`config.mk`:
```
export PLATFORM = asap7
export DESIGN_NAME = uart_rx_intc
export DESIGN_NICKNAME = d
export VERILOG_FILES = /design/src/rtl/uart_pkg.sv /design/src/rtl/sync_fifo.sv /design/src/rtl/uart_rx_intc.sv
export SDC_FILE = /design/constraint.sdc
export NUM_CORES = 1
export LEC_CHECK = 0
export ABC_CLOCK_PERIOD_IN_PS = 300
export BUFFER_PORTS_ARGS = -buffer_cell BUFx4_ASAP7_75t_R
export CAP_MARGIN = 10
export CORE_MARGIN = 1.2
export CORE_UTILIZATION = 29
export CORNER = BC
export CTS_CLUSTER_DIAMETER = 20
export DETAILED_ROUTE_END_ITERATION = 16
export PLACE_DENSITY = 0.52
export SYNTH_ARGS = -nofsm -noshare
export SYNTH_HDL_FRONTEND = slang
export SYNTH_SLANG_ARGS = --single-unit
```
`constraint.sdc`:
```
# times in ps, capacitances in fF
create_clock -name CLK -period 300 [get_ports CLK]
set_input_delay 60 -clock CLK [delete_from_list [all_inputs] [get_ports CLK]]
set_output_delay 60 -clock CLK [all_outputs]
set_load 1 [all_outputs]
```
`src/rtl/uart_pkg.sv`:
```
// Shared definitions for the UART receiver.
//   state_t / ST_*   : receiver FSM state encoding (2 bits)
//   UART_DATA_BITS   : data bits per frame (8N1)
package uart_pkg;

    typedef logic [1:0] state_t;

    localparam state_t ST_IDLE  = 2'd0;
    localparam state_t ST_START = 2'd1;
    localparam state_t ST_DATA  = 2'd2;
    localparam state_t ST_STOP  = 2'd3;

    localparam int UART_DATA_BITS = 8;

endpackage

```
`src/rtl/sync_fifo.sv`:
```
// Single-clock FIFO with show-ahead read.
//   clk, rst_n    : clock, asynchronous active-low reset
//   push, push_data : write request and data
//   pop           : read request; ignored when empty
//   rd_data       : current head (zero when empty)
//   empty         : no entries stored
//   count         : current occupancy
//   count_next    : occupancy after this cycle's accepted push/pop
//   overflow      : push refused this cycle because the FIFO was full
module sync_fifo #(
    parameter int WIDTH = 8,
    parameter int DEPTH = 16
) (
    input  logic                     clk,
    input  logic                     rst_n,
    input  logic                     push,
    input  logic [WIDTH-1:0]         push_data,
    input  logic                     pop,
    output logic [WIDTH-1:0]         rd_data,
    output logic                     empty,
    output logic [$clog2(DEPTH):0]   count,
    output logic [$clog2(DEPTH):0]   count_next,
    output logic                     overflow
);

    localparam int AW = $clog2(DEPTH);
    localparam int PW = AW + 1;

    logic [WIDTH-1:0] mem [DEPTH];
    logic [PW-1:0]    wr_ptr_reg;
    logic [PW-1:0]    rd_ptr_reg;
    logic             full;
    logic             do_push;
    logic             do_pop;

    // Pointers carry an extra wrap bit so full and empty are distinguishable.
    assign empty = (wr_ptr_reg == rd_ptr_reg);
    assign full  = ((wr_ptr_reg ^ rd_ptr_reg) == PW'(DEPTH));

    // A pop in the same cycle frees the slot, so a push into a full FIFO
    // is still accepted when it coincides with a pop.
    assign do_pop   = pop & ~empty;
    assign do_push  = push & (~full | do_pop);
    assign overflow = push & full & ~do_pop;

    assign count      = wr_ptr_reg - rd_ptr_reg;
    assign count_next = count + PW'(do_push) - PW'(do_pop);

    always_ff @(posedge clk or negedge rst_n) begin
        if (!rst_n) begin
            wr_ptr_reg <= '0;
            rd_ptr_reg <= '0;
        end else begin
            if (do_push) wr_ptr_reg <= wr_ptr_reg + PW'(1);
            if (do_pop)  rd_ptr_reg <= rd_ptr_reg + PW'(1);
        end
    end

    always_ff @(posedge clk) begin
        if (do_push) mem[wr_ptr_reg[AW-1:0]] <= push_data;
    end

    // Storage is not reset, so the head is masked to zero while empty.
    assign rd_data = empty ? '0 : mem[rd_ptr_reg[AW-1:0]];

endmodule

```
`src/rtl/uart_rx_intc.sv`:
```
// 8N1 UART receiver with RX FIFO and level interrupt for the core.
//   CLK      : system clock
//   RESET    : asynchronous active-low reset
//   RX       : asynchronous serial input, idle high
//   RD_EN    : pop one FIFO entry
//   ERR_CLR  : clear sticky error flags
//   RD_DATA  : FIFO head (show-ahead), valid with RD_VALID
//   RD_VALID : FIFO non-empty
//   COUNT    : FIFO occupancy
//   OVR_ERR  : sticky, byte dropped on full FIFO
//   FRM_ERR  : sticky, stop bit sampled low
//   UART_INT : registered interrupt request
module uart_rx_intc
    import uart_pkg::*;
#(
    parameter int CLKS_PER_BIT  = 868,
    parameter int FIFO_DEPTH    = 16,
    parameter int INT_THRESHOLD = 1
) (
    input  logic                          CLK,
    input  logic                          RESET,
    input  logic                          RX,
    input  logic                          RD_EN,
    input  logic                          ERR_CLR,
    output logic [UART_DATA_BITS-1:0]     RD_DATA,
    output logic                          RD_VALID,
    output logic [$clog2(FIFO_DEPTH):0]   COUNT,
    output logic                          OVR_ERR,
    output logic                          FRM_ERR,
    output logic                          UART_INT
);

    localparam int CW  = $clog2(FIFO_DEPTH) + 1;
    localparam int CCW = $clog2(CLKS_PER_BIT);
    localparam int BCW = $clog2(UART_DATA_BITS);

    logic                      rx_meta_reg, rx_sync_reg, rx_prev_reg;
    logic                      rx_fall;
    state_t                    state_reg, state_next;
    logic [CCW-1:0]            clk_cnt_reg;
    logic [BCW-1:0]            bit_cnt_reg;
    logic [UART_DATA_BITS-1:0] shift_reg;
    logic                      half_tick, bit_tick, last_bit;
    logic                      cnt_clr, bit_shift, push_req, frm_set;
    logic                      fifo_empty, ovr_set;
    logic [CW-1:0]             count_next;
    logic                      ovr_reg, ovr_next, frm_reg, frm_next, int_reg, int_next;

    // Two-flop synchroniser plus one history flop for edge detection.
    // Resetting to the idle level avoids a false start on reset release.
    always_ff @(posedge CLK or negedge RESET) begin
        if (!RESET) begin
            rx_meta_reg <= 1'b1;
            rx_sync_reg <= 1'b1;
            rx_prev_reg <= 1'b1;
        end else begin
            rx_meta_reg <= RX;
            rx_sync_reg <= rx_meta_reg;
            rx_prev_reg <= rx_sync_reg;
        end
    end

    assign rx_fall   = rx_prev_reg & ~rx_sync_reg;
    assign half_tick = (clk_cnt_reg == CCW'(CLKS_PER_BIT / 2 - 1));
    assign bit_tick  = (clk_cnt_reg == CCW'(CLKS_PER_BIT - 1));
    assign last_bit  = (bit_cnt_reg == BCW'(UART_DATA_BITS - 1));

    // FSM: state register
    always_ff @(posedge CLK or negedge RESET) begin
        if (!RESET) state_reg <= ST_IDLE;
        else        state_reg <= state_next;
    end

    // FSM: next state
    always_comb begin
        state_next = state_reg;
        case (state_reg)
            ST_IDLE:  if (rx_fall) state_next = ST_START;
            // A start bit that is high again at mid-bit was a glitch.
            ST_START: if (half_tick) state_next = rx_sync_reg ? ST_IDLE : ST_DATA;
            ST_DATA:  if (bit_tick && last_bit) state_next = ST_STOP;
            ST_STOP:  if (bit_tick) state_next = ST_IDLE;
            default:  state_next = ST_IDLE;
        endcase
    end

    // FSM: outputs
    always_comb begin
        cnt_clr   = 1'b0;
        bit_shift = 1'b0;
        push_req  = 1'b0;
        frm_set   = 1'b0;
        case (state_reg)
            ST_IDLE:  cnt_clr = 1'b1;
            ST_START: cnt_clr = half_tick;
            ST_DATA: begin
                cnt_clr   = bit_tick;
                bit_shift = bit_tick;
            end
            ST_STOP: begin
                cnt_clr  = bit_tick;
                push_req = bit_tick & rx_sync_reg;
                frm_set  = bit_tick & ~rx_sync_reg;
            end
            default: cnt_clr = 1'b1;
        endcase
    end

    // Bit timing and deserialisation, LSB first.
    always_ff @(posedge CLK or negedge RESET) begin
        if (!RESET) begin
            clk_cnt_reg <= '0;
            bit_cnt_reg <= '0;
            shift_reg   <= '0;
        end else begin
            clk_cnt_reg <= cnt_clr ? '0 : clk_cnt_reg + CCW'(1);
            if (state_reg == ST_IDLE) begin
                bit_cnt_reg <= '0;
            end else if (bit_shift) begin
                shift_reg[bit_cnt_reg] <= rx_sync_reg;
                bit_cnt_reg            <= bit_cnt_reg + BCW'(1);
            end
        end
    end

    sync_fifo #(
        .WIDTH (UART_DATA_BITS),
        .DEPTH (FIFO_DEPTH)
    ) u_fifo (
        .clk        (CLK),
        .rst_n      (RESET),
        .push       (push_req),
        .push_data  (shift_reg),
        .pop        (RD_EN),
        .rd_data    (RD_DATA),
        .empty      (fifo_empty),
        .count      (COUNT),
        .count_next (count_next),
        .overflow   (ovr_set)
    );

    assign RD_VALID = ~fifo_empty;

    // Error events override a simultaneous clear.
    always_comb begin
        ovr_next = (ovr_reg & ~ERR_CLR) | ovr_set;
        frm_next = (frm_reg & ~ERR_CLR) | frm_set;
        int_next = (count_next >= CW'(INT_THRESHOLD)) | ovr_next | frm_next;
    end

    always_ff @(posedge CLK or negedge RESET) begin
        if (!RESET) begin
            ovr_reg <= 1'b0;
            frm_reg <= 1'b0;
            int_reg <= 1'b0;
        end else begin
            ovr_reg <= ovr_next;
            frm_reg <= frm_next;
            int_reg <= int_next;
        end
    end

    assign OVR_ERR  = ovr_reg;
    assign FRM_ERR  = frm_reg;
    assign UART_INT = int_reg;

endmodule

```
==> results of run 1 <==
metrics by stage:
| step | setup TNS [ps] | cells |
|---|---|---|
| 2_1_floorplan | 0 | 995 |
| 3_3_place_gp | 0 | 1135 |
| 3_5_place_dp | 0 | 1135 |
| 4_1_cts | -284 | 1188 |
| 5_1_grt | -389 | 1193 |
| 6_report | -272 | 1193 |
power breakdown:
group / switching (W) / total (W) / internal [W]
clock network: 0.000366 / 0.000895 / 0.000529
registers: 0.0000267 / 0.000845 / 0.000818
logic: 0.000638 / 0.00146 / 0.000818
total: 0.00103 / 0.00320 / 0.00217
routing by layer:
metal,wire (um),up-vias,share of wire
M7,0,-,0
M2,1400,4989,0.47
M1,-,3310,-
M6,0,0,0
M5,26,0,0.0088
M3,1330,331,0.45
M4,186,21,0.063
path summary, 6_finish.rpt:
| path | to | cells past startpoint |
|---|---|---|
| hold reg to reg | rx_sync_reg$_DFF_PN1_ | 1 |
| max in group asynchronous | rx_prev_reg$_DFF_PN1_ | 2 |
| setup reg to reg | u_fifo.mem[14][6]$_DFFE_PP_ | 10 |
| min in group asynchronous | clk_cnt_reg[4]$_DFF_PN0_ | 2 |
| setup / recovery | RD_DATA[6] | 9 |
| hold / removal | FRM_ERR$_DFF_PN0_ | 2 |
layout by cell type, fill, tap and decap left out, drive strengths merged, types with 2 or more instances in the layout:
| cell | count |
|---|---|
| AND2 | 140 |
| MAJ | 2 |
| FA | 2 |
| NAND2 | 81 |
| TIEHI | 39 |
| OR4 | 21 |
| OA211 | 68 |
| BUF | 106 |
| AND5 | 4 |
| OR2 | 8 |
| OAI21 | 9 |
| INV | 100 |
| NOR2 | 11 |
| AND4 | 15 |
| OR5 | 7 |
| AOI21 | 133 |
| OA21 | 13 |
| DFFASRHQN | 39 |
| AO21 | 7 |
| OR3 | 56 |
| XOR2 | 7 |
| XNOR2 | 14 |
| AND3 | 22 |
| DFFHQN | 128 |
layout make-up:
cell class / count / share of cell area
clock buffer: 24 / 0.0370
clock inverter: 8 / 0.00703
tie: 39 / 0.0117
inverter: 93 / 0.0285
tap: 154 / 0.0309
multi-input combinational: 626 / 0.454
sequential: 167 / 0.359
timing repair buffer: 82 / 0.0724
repair_timing:
| action | 4_1_cts | 5_1_grt |
|---|---|---|
| endpoints found under the hold margin | 1 | 1 |
| setup buffers | 13 | 4 |
| endpoints found under the setup margin | 12 | 40 |
| pin swaps | 37 | 24 |
| gates resized for setup | 70 | 23 |
| hold buffers | 1 | 1 |
| gates cloned | 7 | 1 |
cell families after synthesis:
kind of cell	count (synthesis)	share of synthesized area
buf+inv	163	0.0784
fa+ha+maj	4	0.00526
other cells	1	0.000343
simple gates	366	0.267
xor+xnor	21	0.0264
compound gates	235	0.214
flops	167	0.409
==> impl_metrics.yaml, run 1 <==
setup_path:
  cp_cell_sequence: "BUFx3, BUFx12f, BUFx12f, NAND2x2, OA211x2, OR3x1, AND3x1, OA21x2, BUFx6f"
  startpoint_type: "register"
  cp_top_family: "buffers and inverters"
  cp_max_fo: 7
  timing.rr.start: "u_fifo.rd_ptr_reg[0]$_DFFE_PN0P_"
  crit_start: "u_fifo.rd_ptr_reg[0]$_DFFE_PN0P_"
  crit_path_top_delay_cell: "DFFASRHQNx1"
  end_kind: "primary output"
  r2r_setup_slack_ps: 12
  worstPathRequired_ps: 240
  critical_path_arrival_ps: 271
  cp_num_buf_inv: 4
  crit_type: "reg -> out"
  path_common_cell: "BUFx12f"
  slowest_delay_ps: 43
outcome:
  violations: "setup timing"
  status: "finished with violations"
cts:
  clkTransAtPathRegs_ps: 16
  cts_buffer_depth: 2
  h-tree-depth: 4
  tritoncts: "built"
  cts_num_sinks: 167
  cts-root-buf: "BUFx4"
  clk_latency_ps: 66
  cts_buffers: 17
global_routing:
  grt_usage: 0.0659
  grt_pass1_wl_um: 4350
  grt_max_degree: 40
  grt_pass1_vias: 7569
  m4_usage: 0.0199
  use_m2: 0.171
  m3_usage: 0.121
  gr-max-usage-layer: "M2"
  globalRouteOverflowTotal: 0
layout:
  area_growth_pct: 14.0
  largest_reg_flops: 128
  antenna_cells: 0
  regArea_sq_um: 52.1
  design_area_sq_um: 145
  fillCellCount: 2026
  fin_nets: 1033
  multi_input_area_sq_um: 65.9
  drive_gt1_frac: 0.395
  final_core_util: 0.334
route:
  wire_per_inst_um: 2.47
  vias_per_cell: 7.25
  firstDrtPassIters: 4
  drt-total-wl_um: 2940
  antenna_left: 0
  drcViolationCount: 0
  first_iter_violations: 126
  dr_total_vias: 8651
sta:
  setup_viol: 12
  finalHoldViolCount: 0
  fin_crit_sh: 1.10
  fin_ws_ps: -31.2
  hold_ws_ps: 6.08
  timing.slew.headroom: 0.411
  tightest_slew_ps: 189
  fin_worst_skew_ps: 5.01
  rsz0062_at_grt: "yes"
  clock.fmax_mhz: 3020
  final_max_slew_viol_count: 0
  min_period_ps: 331
die:
  die_w_um: 23.4
  die_area_sq_um: 546
  num_io_pins: 22
  dieHeight_um: 23.4
  start_util: 0.293
  core_area_sq_um: 434
  rows: 77
logic_synthesis:
  synth_common_cells: "140 x AND2x2, 133 x AOI21x1, 128 x DFFHQNx1"
  ys_warn_count: 1
  syn_area_per_cell_sq_um: 0.133
  synth_most_common_cell: "AND2x2"
  netlist_area_sq_um: 127
  synth_cell_types: 39
  postSynth.asyncResetShare: 0.234
  seq_area_frac_synth: 0.409
  synth-seq-cells: 167
  yosys_most_used_dff: "DFFHQNx1"
  synthTopCellsByArea: "DFFHQNx1 29%, AOI21x1 12%, DFFASRHQNx1 12%"
  synth_cells: 957
  yosysTopAreaCell: "DFFHQNx1"
  synth_top_area_share: 0.293
placement:
  globalplace.congestion: 0.548
  hpwl_um: 1920
  place_area_sq_um: 133
  place_ws_ps: 19.9
  portBuffers: 21
power_and_ir_drop:
  p_per_area_mw_per_mm2: 22000
  total_power_w: 0.00320
  ir_worst_vdd_mv: 9.87
  leakage_nw: 98.3
run:
  cap_viol_max_count: 0
worst_hold_path:
  min_from: "ERR_CLR"
  min_path_type: "in -> reg"
(Power assumes the default switching activity.)
==> run 2: changes to the inputs <==
--- a/config.mk
+++ b/config.mk
@@ -8,7 +8,7 @@
 export ABC_CLOCK_PERIOD_IN_PS = 300
 export BUFFER_PORTS_ARGS = -buffer_cell BUFx4_ASAP7_75t_R
 export CAP_MARGIN = 10
-export CORE_MARGIN = 1.2
+export CORE_MARGIN = 1.5
 export CORE_UTILIZATION = 29
 export CORNER = BC
 export CTS_CLUSTER_DIAMETER = 20
==> impl_metrics.yaml, run 2 (synthesis results as in run 1) <==
outcome:
  status: "finished with violations"
  violations: "setup timing"
sta:
  fin_worst_skew_ps: 3.79
  fin_ws_ps: -29.8
  timing.slew.headroom: 0.400
  setup_viol: 12
  setup_tns_ps: -309
  fin_crit_sh: 1.10
  final_max_slew_viol_count: 0
  tightest_slew_ps: 192
  min_period_ps: 330
  finalHoldViolCount: 0
  clock.fmax_mhz: 3030
  rsz0062_at_grt: "yes"
setup_path:
  cp_max_fo: 34
  crit_path_top_delay_cell: "DFFASRHQNx1"
  startpoint_type: "register"
  worstPathRequired_ps: 240
  end_kind: "primary output"
  cp_top_family: "compound AO/OA/AOI/OAI gates"
  cp_num_buf_inv: 2
  critical_path_arrival_ps: 270
  crit_type: "reg -> out"
  crit_start: "u_fifo.rd_ptr_reg[1]$_DFFE_PN0P_"
  timing.rr.start: "u_fifo.rd_ptr_reg[1]$_DFFE_PN0P_"
  slowest_delay_ps: 51
  cp_cell_sequence: "BUFx6f, OA211x2, OR3x1, AND3x1, OA21x2, BUFx4"
placement:
  portBuffers: 21
  globalplace.congestion: 0.553
  hpwl_um: 2000
route:
  first_iter_violations: 113
  wl_m4_um: 216
  vias_per_cell: 7.30
  drcViolationCount: 0
  dr_wl_m3_um: 1510
  wire_per_inst_um: 2.58
  wl_m2_um: 1340
  antenna_left: 0
  dr_total_vias: 8736
  firstDrtPassIters: 4
  drt-total-wl_um: 3090
die:
  rows: 77
  start_util: 0.293
  die_w_um: 24.0
  num_io_pins: 22
  die_area_sq_um: 574
  core_area_sq_um: 434
  dieHeight_um: 24.0
layout:
  fillCellCount: 1988
  layout.cells.most_common_list: "138 x AND2x2, 133 x AOI21x1, 128 x DFFHQNx1"
  layout_commonest_cell: "AND2x2"
  area_growth_pct: 14.3
  fin_nets: 1037
  final_core_util: 0.335
  largest_reg_flops: 128
  drive_gt1_frac: 0.397
  antenna_cells: 0
cts:
  h-tree-depth: 4
  cts_buffer_depth: 2
  cts_num_sinks: 167
  clkTransAtPathRegs_ps: 13
  cts_buffers: 17
  clk_latency_ps: 65
  tritoncts: "built"
  cts-root-buf: "BUFx4"
worst_hold_path:
  min_path_type: "in -> reg"
  min_from: "ERR_CLR"
global_routing:
  grt_usage: 0.0621
  grt_max_degree: 40
  globalRouteOverflowTotal: 0
  grt_pass1_vias: 7631
  grt_pass1_wl_um: 4450
run:
  cap_viol_max_count: 0
power_and_ir_drop:
  ir_worst_vdd_mv: 7.16
  p_per_area_mw_per_mm2: 22300
  leakage_nw: 98.2
## run 2: cell count changes in the layout (fill, tap and decap cells not counted), moves of 5 or more
cell	delta
BUFx4	+6
BUFx12f	-6
BUFx6f	+8
NAND2x2	-5
NAND2x1	+5
## run 2: final cells by class
type / count / area (sq um) / area share
multi-input cells: 626 / 65.7 / 0.451
flip-flops and latches: 167 / 52.1 / 0.358
repair buffers: 86 / 10.1 / 0.0690
clock buffers: 27 / 6.28 / 0.0431
well taps: 154 / 4.49 / 0.0308
inverters: 93 / 4.18 / 0.0287
tie cells: 39 / 1.71 / 0.0117
clock inverters: 5 / 1.21 / 0.00830
## run 2: where the power goes
group	internal, W	total [W]	switching, W
sequential	0.000818	0.000844	0.0000264
clock	0.000613	0.000978	0.000365
combinational	0.000792	0.00143	0.000639
## run 2: routing by layer
layer | vias up | part of all wire | global-route usage
M1 | 3318 | - | -
M2 | 5033 | 0.43 | 0.150
M3 | 365 | 0.49 | 0.123
M4 | 20 | 0.070 | 0.0197
M5 | 0 | 0.0071 | 0.00923
M6 | 0 | 0 | 0
M7 | - | 0 | 0
## run 2: metrics by stage
stage | worst slack [ps] | total power [W] | instances | area, sq um | hold WS [ps]
after floorplan | 41.6 | 0.00176 | 995 | 129 | 30.8
after global placement | 5.53 | 0.00204 | 1133 | 133 | 31.2
after detailed placement | 3.64 | 0.00203 | 1133 | 133 | 31.3
after CTS | -30.1 | 0.00313 | 1180 | 143 | 3.21
after global routing | -36.6 | 0.00334 | 1197 | 146 | 2.80
final | -29.8 | 0.00325 | 1197 | 146 | 7.18
## run 2: final timing paths
| path | to | slack [ps] | depth (start not counted) |
|---|---|---|---|
| min in group asynchronous | bit_cnt_reg[2]$_DFFE_PN0P_ | 9 | 1 |
| min | FRM_ERR$_DFF_PN0_ | 7 | 2 |
| max reg2reg | u_fifo.mem[6][6]$_DFFE_PP_ | 4 | 10 |
| min reg2reg | rx_sync_reg$_DFF_PN1_ | 28 | 1 |
| max in group asynchronous | rx_prev_reg$_DFF_PN1_ | 254 | 1 |
| max | RD_DATA[1] | -30 | 6 |
## run 2: what timing repair did
item                       in CTS  in global routing
hold endpoints to repair        1                  0
hold buffers                    1                  0
setup endpoints to repair      14                 70
setup buffers                  14                 12
gates cloned                    0                  5
pin swaps                       6                 13
resized for setup              40                 43
==> run 3: changes to the inputs <==
--- a/config.mk
+++ b/config.mk
@@ -11,9 +11,11 @@
 export CORE_MARGIN = 1.5
 export CORE_UTILIZATION = 29
 export CORNER = BC
+export CTS_BUF_LIST = BUFx8_ASAP7_75t_R BUFx16f_ASAP7_75t_R
 export CTS_CLUSTER_DIAMETER = 20
 export DETAILED_ROUTE_END_ITERATION = 16
 export PLACE_DENSITY = 0.52
+export RECOVER_POWER = 100
 export SYNTH_ARGS = -nofsm -noshare
 export SYNTH_HDL_FRONTEND = slang
 export SYNTH_SLANG_ARGS = --single-unit
==> impl_metrics.yaml, run 3 (synthesis results as in run 1) <==
outcome:
  status: "finished with violations"
  violations: "setup timing"
layout:
  fin_nets: 1029
  final_core_util: 0.334
  area_growth_pct: 13.9
  drive_gt1_frac: 0.386
  fillCellCount: 1992
  largest_reg_flops: 128
  antenna_cells: 0
  layout_commonest_cell: "AND2x2"
  layoutNonFillerInstCount: 1189
  layout.cells.most_common_list: "139 x AND2x2, 133 x AOI21x1, 128 x DFFHQNx1"
global_routing:
  m4_usage: 0.0185
  grt_pass1_vias: 7617
  gr-max-usage-layer: "M2"
  use_m2: 0.150
  grt_usage: 0.0622
  m3_usage: 0.124
  globalRouteOverflowTotal: 0
  grt_pass1_wl_um: 4460
  grt_max_degree: 40
placement:
  globalplace.congestion: 0.553
  dpl.cell_count: 1133
  hpwl_um: 2000
  portBuffers: 21
cts:
  clk_latency_ps: 62
  h-tree-depth: 4
  tritoncts: "built"
  cts_num_sinks: 167
  clkTransAtPathRegs_ps: 10
  cts-root-buf: "BUFx8"
  cts_buffers: 17
  cts_buffer_depth: 2
sta:
  rsz0062_at_grt: "yes"
  timing.slew.headroom: 0.398
  fin_ws_ps: -23.5
  finalHoldViolCount: 0
  min_period_ps: 323
  fin_crit_sh: 1.08
  setup_tns_ps: -219
  setup_viol: 12
  fin_worst_skew_ps: 7.13
  tightest_slew_ps: 193
  final_max_slew_viol_count: 0
  hold_ws_ps: 11.8
  clock.fmax_mhz: 3090
setup_path:
  startpoint_type: "register"
  path_common_cell: "BUFx6f"
  end_kind: "primary output"
  cp_max_fo: 12
  slowest_delay_ps: 46
  critical_path_arrival_ps: 263
  crit_type: "reg -> out"
  worstPathRequired_ps: 240
  r2r_end: "u_fifo.mem[7][6]$_DFFE_PP_"
  timing.rr.start: "clk_cnt_reg[1]$_DFF_PN0_"
  cp_cell_sequence: "BUFx6f, BUFx6f, NAND2x1, OA211x2, OR3x1, AND3x1, OA21x2, BUFx4"
  r2r_setup_slack_ps: 5
  crit_path_top_delay_cell: "DFFASRHQNx1"
  r2r_cells: 7
power_and_ir_drop:
  leakage_nw: 97.5
  total_power_w: 0.00330
  ir_worst_vdd_mv: 7.90
  p_per_area_mw_per_mm2: 22700
route:
  antenna_left: 0
  drt-total-wl_um: 3050
  wl_m4_um: 215
  drcViolationCount: 0
  wl_m2_um: 1310
  vias_per_cell: 7.37
  first_iter_violations: 129
  wire_per_inst_um: 2.56
  firstDrtPassIters: 4
  dr_wl_m3_um: 1490
  dr_total_vias: 8768
die:
  num_io_pins: 22
  dieHeight_um: 24.0
  start_util: 0.293
  die_area_sq_um: 574
  die_w_um: 24.0
  rows: 77
  core_area_sq_um: 434
worst_hold_path:
  hold_path_end: "FRM_ERR$_DFF_PN0_"
  min_path_type: "in -> reg"
  holdPathStages: 2
  min_from: "ERR_CLR"
run:
  cap_viol_max_count: 0
## run 3: cell types whose count changed in the layout (fill, tap and decap cells not counted), sizes merged
cell,delta
BUF,-12
INV,+4
## run 3: power by group
part | internal, W | switching [W] | total [W]
clock | 0.000691 | 0.000405 | 0.00110
sequential | 0.000820 | 0.0000259 | 0.000846
combinational | 0.000742 | 0.000618 | 0.00136
## run 3: routing by layer
metal,vias to the layer above,share of wire
M5,0,0.011
M1,3302,-
M6,0,0
M3,381,0.49
M2,5047,0.43
M7,-,0
M4,38,0.071
## run 3: how the worst max path moves through the flow
stage                                                 from                          end  slack (ps)  depth (start not counted)
after floorplan           u_fifo.rd_ptr_reg[0]$_DFFE_PN0P_           UART_INT$_DFF_PN0_          42                         10
after global placement    u_fifo.rd_ptr_reg[1]$_DFFE_PN0P_  u_fifo.mem[11][7]$_DFFE_PP_           6                          7
after detailed placement  u_fifo.rd_ptr_reg[1]$_DFFE_PN0P_  u_fifo.mem[11][7]$_DFFE_PP_           4                          7
after CTS                 u_fifo.rd_ptr_reg[0]$_DFFE_PN0P_                   RD_DATA[7]         -24                          8
after global routing      u_fifo.rd_ptr_reg[1]$_DFFE_PN0P_                   RD_DATA[4]         -30                          8
final                     u_fifo.rd_ptr_reg[0]$_DFFE_PN0P_                   RD_DATA[2]         -23                          8
## run 3: final cells by class
| cell class | count | area (sq um) | area share |
|---|---|---|---|
| Sequential cell | 167 | 52.1 | 0.359 |
| Timing Repair Buffer | 78 | 8.68 | 0.0597 |
| Tap cell | 154 | 4.49 | 0.0309 |
| Inverter | 93 | 4.17 | 0.0287 |
| Tie cell | 39 | 1.71 | 0.0117 |
| Clock inverter | 9 | 1.41 | 0.00974 |
| Clock buffer | 23 | 7.09 | 0.0488 |
| Multi-Input combinational cell | 626 | 65.6 | 0.451 |
## run 3: critical path, delay by kind of cell (launching register included)
family	cells	cell delay, ps
AO/OA/AOI/OAI	2	45
buffers and inverters	3	61
flip-flops	1	46
AND/OR/NAND/NOR	3	46
## run 3: what timing repair did
action,CTS,global route
setup endpoints to repair,21,74
endpoints found under the hold margin,1,0
setup buffers,14,4
pin swaps,6,6
gates cloned,0,5
hold buffers,1,0
gates resized for setup,41,24
## run 3: stage by stage
| stage | cell area (sq um) | worst slack [ps] |
|---|---|---|
| 6_report | 145 | -23.5 |
| 5_1_grt | 145 | -29.8 |
| 4_1_cts | 144 | -24.2 |
| 3_5_place_dp | 133 | 3.64 |
| 3_3_place_gp | 133 | 5.53 |
| 2_1_floorplan | 129 | 41.6 |
